### config.mk
export PLATFORM = ihp-sg13g2
export DESIGN_NAME = sp_write_arbiter
export DESIGN_NICKNAME = d
export VERILOG_FILES = /design/src/rtl/sp_write_arbiter.sv
export SDC_FILE = /design/constraint.sdc
export NUM_CORES = 1
export LEC_CHECK = 0
export ABC_AREA = 1
export BUFFER_PORTS_ARGS = -buffer_cell sg13g2_buf_2
export CAP_MARGIN = 40
export CORE_ASPECT_RATIO = 1.75
export CORE_MARGIN = 22
export CORE_UTILIZATION = 64
export DETAILED_ROUTE_END_ITERATION = 7
export PLACE_DENSITY = 0.92
export SLEW_MARGIN = 20
export SYNTH_ARGS = -nofsm -noshare
export SYNTH_HDL_FRONTEND = slang
export SYNTH_SLANG_ARGS = --single-unit
### constraint.sdc
create_clock -name CLK -period 3.8 [get_ports CLK]
set_clock_uncertainty 0.2 [all_clocks]
set_input_delay 0.76 -clock CLK [delete_from_list [all_inputs] [get_ports CLK]]
set_output_delay 0.76 -clock CLK [all_outputs]
set_load 0.01 [all_outputs]
### src/rtl/sp_write_arbiter.sv
// Scratchpad request arbiter: two source FIFOs, round-robin grant, one registered output, outstanding tracking.
// Optional performance counters are enabled by defining SP_ARB_PERF_EN.
module sp_write_arbiter #(
  parameter int REQ_W      = 64,
  parameter int FIFO_DEPTH = 4,
  parameter int MAX_OUT    = 2
) (
  input  logic             CLK,
  input  logic             nRST,
  input  logic             mls_valid,
  input  logic [REQ_W-1:0] mls_data,
  output logic             mls_ready,
  input  logic             gemm_valid,
  input  logic [REQ_W-1:0] gemm_data,
  output logic             gemm_ready,
  output logic             sp_valid,
  output logic [REQ_W-1:0] sp_data,
  output logic             sp_src,
  input  logic             sp_ready,
  input  logic             sp_done,
  input  logic             sp_done_src,
  output logic             mls_done,
  output logic             gemm_done,
  output logic             err_underflow
`ifdef SP_ARB_PERF_EN
  ,
  output logic [31:0]      perf_mls_grants,
  output logic [31:0]      perf_gemm_grants,
  output logic [31:0]      perf_stall_cyc,
  output logic [31:0]      perf_starve_cyc
`endif
);

  localparam int PW = (FIFO_DEPTH > 1) ? $clog2(FIFO_DEPTH) : 1;
  localparam int CW = PW + 1;
  localparam int OW = $clog2(MAX_OUT + 1);

  logic [1:0]       in_vld;
  logic [REQ_W-1:0] in_data [2];

  assign in_vld     = {gemm_valid, mls_valid};
  assign in_data[0] = mls_data;
  assign in_data[1] = gemm_data;

  logic [REQ_W-1:0] mem_q  [2][FIFO_DEPTH];
  logic [PW-1:0]    wptr_q [2];
  logic [PW-1:0]    wptr_d [2];
  logic [PW-1:0]    rptr_q [2];
  logic [PW-1:0]    rptr_d [2];
  logic [CW-1:0]    cnt_q  [2];
  logic [CW-1:0]    cnt_d  [2];
  logic [OW-1:0]    ocnt_q [2];
  logic [OW-1:0]    ocnt_d [2];

  logic [1:0]       full, push, pop, elig, done_hit;
  logic             load, gnt;
  logic             sp_valid_q, sp_valid_d;
  logic             sp_src_q, sp_src_d;
  logic             rr_q, rr_d;
  logic [REQ_W-1:0] sp_data_q, sp_data_d;
  logic             mls_done_q, mls_done_d;
  logic             gemm_done_q, gemm_done_d;
  logic             err_q, err_d;

  always_comb begin
    full        = '0;
    push        = '0;
    pop         = '0;
    elig        = '0;
    done_hit    = '0;
    sp_valid_d  = sp_valid_q;
    sp_data_d   = sp_data_q;
    sp_src_d    = sp_src_q;
    rr_d        = rr_q;
    for (int s = 0; s < 2; s++) begin
      full[s]     = (cnt_q[s] == CW'(FIFO_DEPTH));
      push[s]     = in_vld[s] && !full[s];
      elig[s]     = (cnt_q[s] != '0) && (ocnt_q[s] < OW'(MAX_OUT));
      done_hit[s] = sp_done && (int'(sp_done_src) == s) && (ocnt_q[s] != '0);
    end

    // Output register advances only when empty or being consumed; ties go to the source not granted last.
    load = (!sp_valid_q || sp_ready) && (elig != 2'b00);
    gnt  = elig[1] && (!elig[0] || !rr_q);
    if (load) begin
      pop[gnt]   = 1'b1;
      sp_valid_d = 1'b1;
      sp_data_d  = mem_q[gnt][rptr_q[gnt]];
      sp_src_d   = gnt;
      rr_d       = gnt;
    end else if (sp_ready) begin
      sp_valid_d = 1'b0;
    end

    for (int s = 0; s < 2; s++) begin
      wptr_d[s] = push[s] ? wptr_q[s] + PW'(1) : wptr_q[s];
      rptr_d[s] = pop[s]  ? rptr_q[s] + PW'(1) : rptr_q[s];
      case ({push[s], pop[s]})
        2'b10:   cnt_d[s] = cnt_q[s] + CW'(1);
        2'b01:   cnt_d[s] = cnt_q[s] - CW'(1);
        default: cnt_d[s] = cnt_q[s];
      endcase
      case ({pop[s], done_hit[s]})
        2'b10:   ocnt_d[s] = ocnt_q[s] + OW'(1);
        2'b01:   ocnt_d[s] = ocnt_q[s] - OW'(1);
        default: ocnt_d[s] = ocnt_q[s];
      endcase
    end

    mls_done_d  = done_hit[0];
    gemm_done_d = done_hit[1];
    err_d       = err_q || (sp_done && (ocnt_q[sp_done_src] == '0));
  end

  always_ff @(posedge CLK or negedge nRST) begin
    if (!nRST) begin
      for (int s = 0; s < 2; s++) begin
        wptr_q[s] <= '0;
        rptr_q[s] <= '0;
        cnt_q[s]  <= '0;
        ocnt_q[s] <= '0;
      end
      sp_valid_q  <= 1'b0;
      sp_data_q   <= '0;
      sp_src_q    <= 1'b0;
      rr_q        <= 1'b1;
      mls_done_q  <= 1'b0;
      gemm_done_q <= 1'b0;
      err_q       <= 1'b0;
    end else begin
      for (int s = 0; s < 2; s++) begin
        wptr_q[s] <= wptr_d[s];
        rptr_q[s] <= rptr_d[s];
        cnt_q[s]  <= cnt_d[s];
        ocnt_q[s] <= ocnt_d[s];
      end
      sp_valid_q  <= sp_valid_d;
      sp_data_q   <= sp_data_d;
      sp_src_q    <= sp_src_d;
      rr_q        <= rr_d;
      mls_done_q  <= mls_done_d;
      gemm_done_q <= gemm_done_d;
      err_q       <= err_d;
    end
  end

  // Storage holds no control state, so it is left out of reset.
  always_ff @(posedge CLK) begin
    for (int s = 0; s < 2; s++) begin
      if (push[s]) mem_q[s][wptr_q[s]] <= in_data[s];
    end
  end

  assign mls_ready     = !full[0];
  assign gemm_ready    = !full[1];
  assign sp_valid      = sp_valid_q;
  assign sp_data       = sp_data_q;
  assign sp_src        = sp_src_q;
  assign mls_done      = mls_done_q;
  assign gemm_done     = gemm_done_q;
  assign err_underflow = err_q;

`ifdef SP_ARB_PERF_EN
  function automatic logic [31:0] sat_inc(input logic [31:0] v, input logic en);
    return (en && (v != '1)) ? v + 32'd1 : v;
  endfunction

  logic        starve;
  logic [31:0] pm_q, pg_q, pstall_q, pstarve_q;

  always_comb begin
    starve = 1'b0;
    for (int s = 0; s < 2; s++) begin
      if ((cnt_q[s] != '0) && (ocnt_q[s] >= OW'(MAX_OUT))) starve = 1'b1;
    end
  end

  always_ff @(posedge CLK or negedge nRST) begin
    if (!nRST) begin
      pm_q      <= '0;
      pg_q      <= '0;
      pstall_q  <= '0;
      pstarve_q <= '0;
    end else begin
      pm_q      <= sat_inc(pm_q, pop[0]);
      pg_q      <= sat_inc(pg_q, pop[1]);
      pstall_q  <= sat_inc(pstall_q, sp_valid_q && !sp_ready);
      pstarve_q <= sat_inc(pstarve_q, starve);
    end
  end

  assign perf_mls_grants  = pm_q;
  assign perf_gemm_grants = pg_q;
  assign perf_stall_cyc   = pstall_q;
  assign perf_starve_cyc  = pstarve_q;
`endif

endmodule
==> impl_metrics.yaml, run 1 <==
yosys:
  yosys_warnings: 1
  syn_area_per_cell_um2: 15.9
  synth_seq_cells: 600
  synth_cell_type_count: 23
  synth_cells: 3281
  syn-cell-area_um2: 52200
  synth-seq-area-share_pct: 56.3
timing:
  layout_setup_ws_ns: 1.07
  max_slew.worst_pin.slew_ns: 0.571
  rsz0062_at_grt: "false"
  setup_viol: 0
  maxSlewHeadroom_pct: 77.2
  period_share_pct: 71.7
  fmax_mhz: 367
  layout_min_cycle_time_ns: 2.73
  tns_ns: 0
  drv_slew: 0
  hold_viol: 0
  drv_fanout: 1
setup_path:
  path_max_fanout: 8
  critPathArrivalTime_ns: 2.73
  required_ns: 3.80
  r2r_setup_slack_ns: 1.07
  r2r-start: "cnt_q[3]"
  reg2reg_to: "sp_data[28]"
  worstSetupStartpointType: "flop"
  critical_path_class: "reg -> reg"
  endpoint_kind: "flop"
  r2r.worst_path.cells: 15
layout:
  area_growth_pct: 17.9
  instances_no_fill: 4204
  final_util_pct: 76.3
  fin_area_um2: 61600
  diodes: 0
  fillers: 3078
  fin_nets: 4336
  layout-drive-gt1-share_pct: 7.56
pwr:
  swShare_pct: 33.8
  internal_power_uw: 19300
  ir_worst_vdd_mv: 18.6
  p_switching_uw: 9830
  combPwrFrac_pct: 33.3
  p_leak_uw: 1.67
  power_frac_seq_pct: 47.4
  powerDensity_nw_per_um2: 473
  p_clk_share_pct: 19.3
global_routing:
  antenna_found_initial: 0
  grt_overflow_total: 0
  grtUsageTotal_pct: 15.4
  grt_pass1_vias: 25082
  grt_max_degree: 17
  grt_pass1_wl_um: 192000
run_status:
  status: "finished with violations"
  failed_checks: "max-fanout violations"
floorplanning:
  dieWidth_um: 260
  core_um2: 80700
  nWellTaps: 0
  dieArea_um2: 110000
  fp.dieH_um: 422
  fp-row-count: 99
  start_util_pct: 64.7
  pin_count: 206
hold_path:
  hp-start: "mem_q[1][143]"
  hold_path_end: "mem_q[1][143]"
  hold_path_depth: 2
  hold_path_class: "reg -> reg"
clock_network:
  cts_htree_levels: 4
  clock_latency_ns: 0.33
  cts.clk_slew.worst_paths_ns: 0.02
  cts.sinks: 600
  cts_setup_buffers: 0
  cts_resized: 0
  cts_tree: "built"
  cts_root_buf: "buf_16"
  cts-buffers-inserted: 92
  ctsHoldBuffers: 0
  cts_max_path_buffers: 3
place:
  hpwl_um: 97000
  post-place-ws_ns: 1.11
  dp.cells: 4107
  io_buffer_count: 205
  place_congestion: 0.547
  dpl-instance-area_um2: 57200
flow_run:
  max_cap_viol_count: 0
drt:
  routed_wl_um: 131000
  drt_iter0_markers: 2879
  route.detailed.drc: 0
  via_per_inst: 6.49
  drtAntennaViolNets: 0
  post_drt_wl_per_cell_um: 31.2
  vias: 27279
  firstDrtPassIters: 5
[through the flow]
step / total power, uW / hold WS [ns]
2_1_floorplan: 20200 / 0.0575
6_report: 29100 / 0.0866
3_3_place_gp: 22500 / 0.0678
3_5_place_dp: 22900 / 0.0811
4_1_cts: 28900 / 0.0858
5_1_grt: 30400 / 0.0986
[logic make-up after synthesis]
family          Yosys count  synth area share (%)
flops                   600                  56.3
simple gates           1391                  20.6
mux                       2                0.0695
compound gates          821                  14.3
buf+inv                 453                  8.35
other cells               1                0.0139
xor+xnor                 13                 0.362
[metal layers]
| layer | vias to the layer above | routed length [um] | global-route usage (%) |
|---|---|---|---|
| Metal5 | - | 50 | 0 |
| Metal2 | 12604 | 63800 | 41.6 |
| Metal4 | 11 | 23500 | 6.33 |
| Metal3 | 2063 | 43800 | 17.3 |
| Metal1 | 12601 | - | - |
[critical path, cell delays in order, from the launching register on]
cell      delay, ns
dfrbpq_1       0.25
nor2_2         0.10
nand2_2        0.06
nand3_1        0.15
nand3_1        0.17
buf_1          0.27
buf_1          0.22
buf_1          0.15
buf_1          0.19
buf_1          0.22
nand3_1        0.21
nand2_1        0.13
nand3_1        0.13
nand2_1        0.06
nand2_1        0.06
nand2_1        0.05
[power by group through the flow]
stage / clock [uW] / combinational [uW] / sequential, uW
after floorplan: 0 / 6740 / 13400
after global placement: 0 / 8780 / 13700
after detailed placement: 0 / 9150 / 13800
after CTS: 5580 / 9510 / 13800
after global routing: 5800 / 10600 / 14000
final: 5610 / 9710 / 13800
[cell usage in the layout, fill, tap and decap left out, types with 27 or more instances in the layout]
master and count:
buf_16 97, buf_1 371, nand2_1 1008, o21ai_1 561, nand3_1 338, tiehi 512, dfrbpq_1 600, buf_2 207
a21oi_1 259, nor2_1 27, inv_1 186
[cell type report]
type / count / area [um2] / share of cell area [%]
Sequential cell: 600 / 29400 / 47.7
Multi-Input combinational cell: 2227 / 18400 / 29.9
Timing Repair Buffer: 578 / 4570 / 7.42
Clock buffer: 97 / 4400 / 7.15
Tie cell: 512 / 3720 / 6.04
Inverter: 190 / 1050 / 1.70
[flip-flops by register name (all words and copies together) (netlist names)]
register,cells
cnt_q,6
gemm_done,1
ocnt_q,4
rr_q,1
rptr_q,4
sp_valid,1
mls_done,1
sp_src,1
err_underflow,1
wptr_q,4
mem_q,512
sp_data,64
[cell usage after synthesis]
| master | n | share of area [%] |
|---|---|---|
| inv_4 | 1 | 0.021 |
| tiehi | 1 | 0.014 |
| inv_1 | 186 | 1.9 |
| buf_8 | 49 | 2.2 |
| a21o_1 | 1 | 0.024 |
| dfrbpq_1 | 600 | 56 |
| nand3_1 | 338 | 5.9 |
| buf_1 | 40 | 0.56 |
| nor2b_1 | 2 | 0.035 |
| xnor2_1 | 9 | 0.25 |
| nand2_2 | 4 | 0.083 |
| xor2_1 | 4 | 0.11 |
| nand2b_1 | 6 | 0.10 |
| nor2_1 | 27 | 0.38 |
| inv_2 | 3 | 0.042 |
| nor2_2 | 6 | 0.13 |
| buf_4 | 40 | 1.1 |
| a21oi_1 | 259 | 4.5 |
| buf_2 | 132 | 2.3 |
| o21ai_1 | 561 | 9.8 |
| mux2_1 | 2 | 0.070 |
| nand2_1 | 1008 | 14 |
| buf_16 | 2 | 0.17 |
[worst max path at each step]
stage                          endpoint  cells after the start  slack (ns)       start
final                       sp_data[28]                     15        1.07    cnt_q[3]
after global routing        sp_data[53]                     16        0.86    cnt_q[3]
after CTS                   sp_data[53]                     16        1.12    cnt_q[3]
after detailed placement    sp_data[56]                     12        1.11    sp_ready
after global placement      sp_data[37]                     12        1.24    sp_ready
after floorplan           mem_q[1][107]                      7        2.08  gemm_valid
Note: power is estimated with default switching activity, not from simulation.
==> inputs of run 2 (changes only) <==
--- a/config.mk
+++ b/config.mk
@@ -5,14 +5,14 @@
 export SDC_FILE = /design/constraint.sdc
 export NUM_CORES = 1
 export LEC_CHECK = 0
-export ABC_AREA = 1
+export ABC_AREA = 0
 export BUFFER_PORTS_ARGS = -buffer_cell sg13g2_buf_2
 export CAP_MARGIN = 40
 export CORE_ASPECT_RATIO = 1.75
 export CORE_MARGIN = 22
-export CORE_UTILIZATION = 64
+export CORE_UTILIZATION = 54
 export DETAILED_ROUTE_END_ITERATION = 7
-export PLACE_DENSITY = 0.92
+export PLACE_DENSITY = 0.83
 export SLEW_MARGIN = 20
 export SYNTH_ARGS = -nofsm -noshare
 export SYNTH_HDL_FRONTEND = slang
==> constraint.sdc (replaced) <==
create_clock -name CLK -period 2.2 [get_ports CLK]
set_clock_uncertainty 0.2 [all_clocks]
set_input_delay 0.44 -clock CLK [delete_from_list [all_inputs] [get_ports CLK]]
set_output_delay 0.44 -clock CLK [all_outputs]
set_load 0.01 [all_outputs]
==> run 2 against run 1 <==
Against the previous run: the run still ends with max-fanout violations unresolved; synthesized cell count down 34%; clock-buffer cell count unchanged; routed wire length down 24%; die area up 12%; synthesized area down 3.7%; non-clock buffer count down 102; hold slack better by 0.011 ns; clock power up 71%; fmax up 35%; total power up 69%; utilization down 10 points; first-iteration DRC count down 65%; highest routed layer unchanged.
==> impl_metrics.yaml, run 2 <==
run_status:
  status: "finished with violations"
  failed_checks: "max-fanout violations"
global_routing:
  grt_pass1_vias: 19614
  grt_pass1_wl_um: 150000
  grt_max_degree: 17
  antenna_found_initial: 0
  grt_overflow_total: 0
  grtUsageTotal_pct: 10.5
timing:
  drv_slew: 0
  rsz0062_at_grt: "false"
  tns_ns: 0
  fmax_mhz: 497
  max_slew.worst_pin.slew_ns: 0.612
  drv_fanout: 1
  maxSlewHeadroom_pct: 75.6
  layout_setup_ws_ns: 0.187
  layout_min_cycle_time_ns: 2.01
  hold_viol: 0
  setup_viol: 0
  period_share_pct: 91.5
yosys:
  synth_seq_cells: 600
  yosys_warnings: 1
  syn-cell-area_um2: 50200
  synth_cell_type_count: 32
  synth.most_common_cell: "dfrbpq_1"
  syn_area_per_cell_um2: 23.1
  ys_top_cells_by_count: "600 x dfrbpq_1, 565 x mux2_1, 260 x a21oi_1, 193 x nor2b_1, 83 x buf_1"
  synth_ff_type: "dfrbpq_1"
  synth_cells: 2176
  synth_area_leader_cell: "dfrbpq_1"
  yosysTopAreaCellShare_pct: 58.5
  synth_area_leaders: "dfrbpq_1 58%, mux2_1 20%, a21oi_1 4.7%"
  synth-seq-area-share_pct: 58.5
drt:
  metal2_length_um: 56000
  via_per_inst: 6.06
  route.detailed.drc: 0
  vias: 18692
  routed_wl_um: 99800
  post_drt_wl_per_cell_um: 32.3
  wl_metal3_um: 40800
  routed.top_layer: "Metal5"
  dr_wl_metal4_um: 2900
  firstDrtPassIters: 5
  drtAntennaViolNets: 0
  drt_iter0_markers: 1008
place:
  io_buffer_count: 205
  place_congestion: 0.531
  post-place-ws_ns: 0.174
  dp.cells: 2990
  hpwl_um: 77500
layout:
  largest_reg_flops: 512
  layout-drive-gt1-share_pct: 12.3
  fin_nets: 3219
  final_cell_mix: "600 x dfrbpq_1, 565 x mux2_1, 512 x tiehi"
  fillers: 4068
  diodes: 0
  instances_no_fill: 3087
  layout_commonest_cell: "dfrbpq_1"
  area_growth_pct: 21.2
setup_path:
  path_max_fanout: 8
  r2r.worst_path.cells: 8
  required_ns: 2.20
  endpoint_kind: "flop"
  critPathArrivalTime_ns: 2.01
  r2r-start: "cnt_q[3]"
  max_stage_delay_ns: 0.25
  reg2reg_to: "sp_data[9]"
  cp.buffers_inverters: 4
  worstSetupStartpointType: "flop"
  cp_top_family: "buffers and inverters"
  crit_cells: 8
  r2r_setup_slack_ns: 0.19
  critical_path_class: "reg -> reg"
  worstPathCellList: "or3_1 > a221oi_1 > buf_2 > buf_1 > buf_2 > buf_1 > mux4_1 > a21oi_1"
  slowest_stage: "buf_1"
pwr:
  p_clk_share_pct: 19.6
  swShare_pct: 24.1
  p_switching_uw: 11800
  power_uw: 49100
  p_leak_uw: 2.44
  power_frac_seq_pct: 50.1
  powerDensity_nw_per_um2: 806
  combPwrFrac_pct: 30.4
  ir_worst_vdd_mv: 15.2
  internal_power_uw: 37300
clock_network:
  ctsHoldBuffers: 0
  cts_resized: 0
  clock_latency_ns: 0.33
  cts.clk_slew.worst_paths_ns: 0.02
  cts_setup_buffers: 0
  cts.sinks: 600
  cts_htree_levels: 4
  cts-buffers-inserted: 92
  cts_root_buf: "buf_16"
  cts_tree: "built"
  cts_max_path_buffers: 3
floorplanning:
  start_util_pct: 54.4
  dieWidth_um: 275
  dieArea_um2: 123000
  pin_count: 206
  nWellTaps: 0
  fp.dieH_um: 448
  fp-row-count: 106
  core_um2: 92300
hold_path:
  hold_path_class: "reg -> reg"
  hold_path_depth: 1
  hp-start: "err_underflow"
  hold_path_end: "err_underflow"
flow_run:
  max_cap_viol_count: 0
==> run 2: cell count changes after synthesis, sizes merged, moves of 47 or more <==
cell	delta
and2	+49
buf	-90
inv	-160
mux2	+564
mux4	+47
nand2	-981
nand3	-332
nor2b	+191
o21ai	-552
==> run 2: power groups by stage <==
stage	clock network (uW)	registers, uW	logic [uW]
final	9610	24600	14900
after global routing	10000	25000	16100
after CTS	9640	24600	14900
after detailed placement	0	24700	14700
after global placement	0	24400	14300
after floorplan	0	23800	11300
==> run 2: how the worst max path moves through the flow <==
stage | from | endpoint | slack, ns
after floorplan | cnt_q[3] | sp_data[27] | 0.43
after CTS | cnt_q[3] | sp_data[9] | 0.22
final | cnt_q[3] | sp_data[9] | 0.19
after detailed placement | gemm_valid | mem_q[1][138] | 0.17
after global placement | gemm_valid | mem_q[1][145] | 0.20
after global routing | cnt_q[3] | sp_data[42] | 0.06
==> run 2: metal layers <==
layer   track usage [%]  vias to the layer above
Metal4            0.295                        4
Metal3             15.3                      391
Metal2             27.8                     8795
Metal1                -                     9502
Metal5                0                        -
==> run 2: kinds of logic after synthesis <==
logic type      synth area share [%]
simple gates                    8.24
mux                             24.0
buf+inv                         3.64
xor+xnor                       0.520
other cells                   0.0144
flops                           58.5
compound gates                  5.08
==> run 2: layout make-up <==
class                   instances  area (um2)  share of cell area, %
repair buffers                476        4220                   6.93
tie cells                     512        3720                   6.10
clock buffers                  97        4400                   7.22
flip-flops and latches        600       29400                   48.3
inverters                      30         163                  0.268
multi-input cells            1372       19000                   31.2
==> run 2: metrics by stage <==
step           area [um2]  hold WS (ns)  util (%)
3_3_place_gp        56500        0.0719      61.2
3_5_place_dp        56500        0.0939      61.2
5_1_grt             60900        0.0180      66.0
4_1_cts             60900        0.0569      66.0
2_1_floorplan       54000        0.0911         -
6_report            60900        0.0980      66.0
==> inputs of run 3 (changes only) <==
--- a/config.mk
+++ b/config.mk
@@ -10,9 +10,9 @@
 export CAP_MARGIN = 40
 export CORE_ASPECT_RATIO = 1.75
 export CORE_MARGIN = 22
-export CORE_UTILIZATION = 54
+export CORE_UTILIZATION = 30
 export DETAILED_ROUTE_END_ITERATION = 7
-export PLACE_DENSITY = 0.83
+export PLACE_DENSITY = 0.53
 export SLEW_MARGIN = 20
 export SYNTH_ARGS = -nofsm -noshare
 export SYNTH_HDL_FRONTEND = slang
==> run 3 against run 2 <==
Against the previous run: the flow still finishes with violations (max-fanout violations); routed wire length up 8.9%; first-iteration DRC count down 34%; sequential cell count unchanged; cell area up 2.0%; fmax up 1.7%; utilization down 29 points.
==> impl_metrics.yaml, run 3 (synthesized netlist as in run 2, its figures left out) <==
global_routing:
  grtUsageTotal_pct: 6.84
  grt_pass1_wl_um: 156000
  grt_max_degree: 17
  grt_pass1_vias: 19191
  antenna_found_initial: 1
  grt_overflow_total: 0
layout:
  fin_nets: 3290
  area_growth_pct: 23.6
  final_cell_mix: "600 x dfrbpq_1, 565 x mux2_1, 512 x tiehi"
  diodes: 0
  fin_area_um2: 62100
  layout_commonest_cell: "dfrbpq_1"
  layout-drive-gt1-share_pct: 12.8
  largest_reg_flops: 512
timing:
  drv_slew: 0
  tns_ns: 0
  layout_setup_ws_ns: 0.220
  maxSlewHeadroom_pct: 85.5
  rsz0062_at_grt: "false"
  period_share_pct: 90.0
  setup_viol: 0
  drv_fanout: 1
  hold_ws_ns: 0.0888
  layout_min_cycle_time_ns: 1.98
  max_slew.worst_pin.slew_ns: 0.364
  fmax_mhz: 505
  hold_viol: 0
clock_network:
  cts_tree: "built"
  cts.clk_slew.worst_paths_ns: 0.03
  cts_setup_buffers: 0
  cts.sinks: 600
  cts_htree_levels: 4
  cts-buffers-inserted: 92
  clock_latency_ns: 0.35
  cts_root_buf: "buf_16"
  cts_max_path_buffers: 3
setup_path:
  path_max_fanout: 8
  critPathArrivalTime_ns: 2.01
  critical_path_class: "reg -> reg"
  worstSetupStartpointType: "flop"
  endpoint_kind: "flop"
  required_ns: 2.23
pwr:
  swShare_pct: 24.0
  combPwrFrac_pct: 30.8
  ir_worst_vdd_mv: 15.9
  power_uw: 49400
  powerDensity_nw_per_um2: 796
  internal_power_uw: 37600
  p_switching_uw: 11800
  p_leak_uw: 6.99
  p_clk_share_pct: 19.8
  power_frac_seq_pct: 49.4
place:
  hpwl_um: 84100
  io_buffer_count: 205
  place_congestion: 0.514
  dpl-instance-area_um2: 56900
  post-place-ws_ns: 0.178
floorplanning:
  dieArea_um2: 207000
  core_um2: 167000
  start_util_pct: 30.1
  dieWidth_um: 353
  pin_count: 206
  fp-row-count: 143
  nWellTaps: 0
  fp.dieH_um: 585
flow_run:
  max_cap_viol_count: 0
drt:
  drt_iter0_markers: 667
  vias: 17761
  drtAntennaViolNets: 0
  metal2_length_um: 59200
  routed_wl_um: 109000
  route.detailed.drc: 0
  via_per_inst: 5.62
  post_drt_wl_per_cell_um: 34.4
  wl_metal3_um: 48300
  dr_wl_metal4_um: 1090
  firstDrtPassIters: 5
run_status:
  failed_checks: "max-fanout violations"
  status: "finished with violations"
hold_path:
  hold_path_class: "reg -> reg"
-- run 3: cell count changes in the layout (fill, tap and decap cells not counted), sizes merged --
cell         delta
dlygate4sd3    +49
buf            +22
-- run 3: what timing repair did --
| item | CTS | global route |
|---|---|---|
| setup endpoints to repair | 0 | 0 |
| endpoints found under the hold margin | 14 | 99 |
| resized for setup | 0 | 0 |
| hold buffers | 8 | 41 |
-- run 3: per-stage QoR --
stage | instances | util, %
final | 3158 | 37.2
after detailed placement | 3012 | 34.1
after global placement | 3012 | 34.1
after floorplan | 2687 | -
after CTS | 3117 | 36.8
after global routing | 3158 | 37.2
-- run 3: power groups by stage --
stage / logic, uW / clock network, uW / registers [uW]
floorplan: 11300 / 0 / 23800
global placement: 15300 / 0 / 24600
detailed placement: 15300 / 0 / 24600
CTS: 15400 / 9950 / 24500
global route: 16700 / 10400 / 24900
finish: 15200 / 9800 / 24400
-- run 3: routing by layer --
layer / vias up / global-route usage (%) / share of wire, %
Metal2: 7987 / 16.8 / 55
Metal1: 9643 / - / -
Metal3: 131 / 11.1 / 44
Metal5: - / 0 / 0
Metal4: 0 / 0.0548 / 1.0
-- run 3: final timing paths --
path | slack, ns | endpoint | cells past startpoint | from
min | 0.09 | err_underflow | 1 | err_underflow
max | 0.22 | sp_data[36] | 8 | cnt_q[4]
max reg2reg | 0.22 | sp_data[36] | 8 | cnt_q[4]
min in group asynchronous | 0.19 | sp_data[25] | 2 | nRST
max in group asynchronous | 1.05 | sp_data[3] | 4 | nRST
min reg2reg | 0.09 | err_underflow | 1 | err_underflow
-- run 3: critical path: stages (launching register included) --
cell	delay, ns
dfrbpq_1	0.21
or3_1	0.24
a221oi_1	0.27
buf_8	0.16
buf_2	0.16
buf_2	0.20
mux2_1	0.20
nor4_1	0.15
nor3_1	0.06
-- run 3: layout make-up --
| cell class | count | area (um2) |
|---|---|---|
| clock buffers | 97 | 4400 |
| fillers | 10233 | 105000 |
| inverters | 30 | 163 |
| multi-input cells | 1372 | 19000 |
| flip-flops and latches | 600 | 29400 |
| tie cells | 512 | 3720 |
| repair buffers | 547 | 5420 |
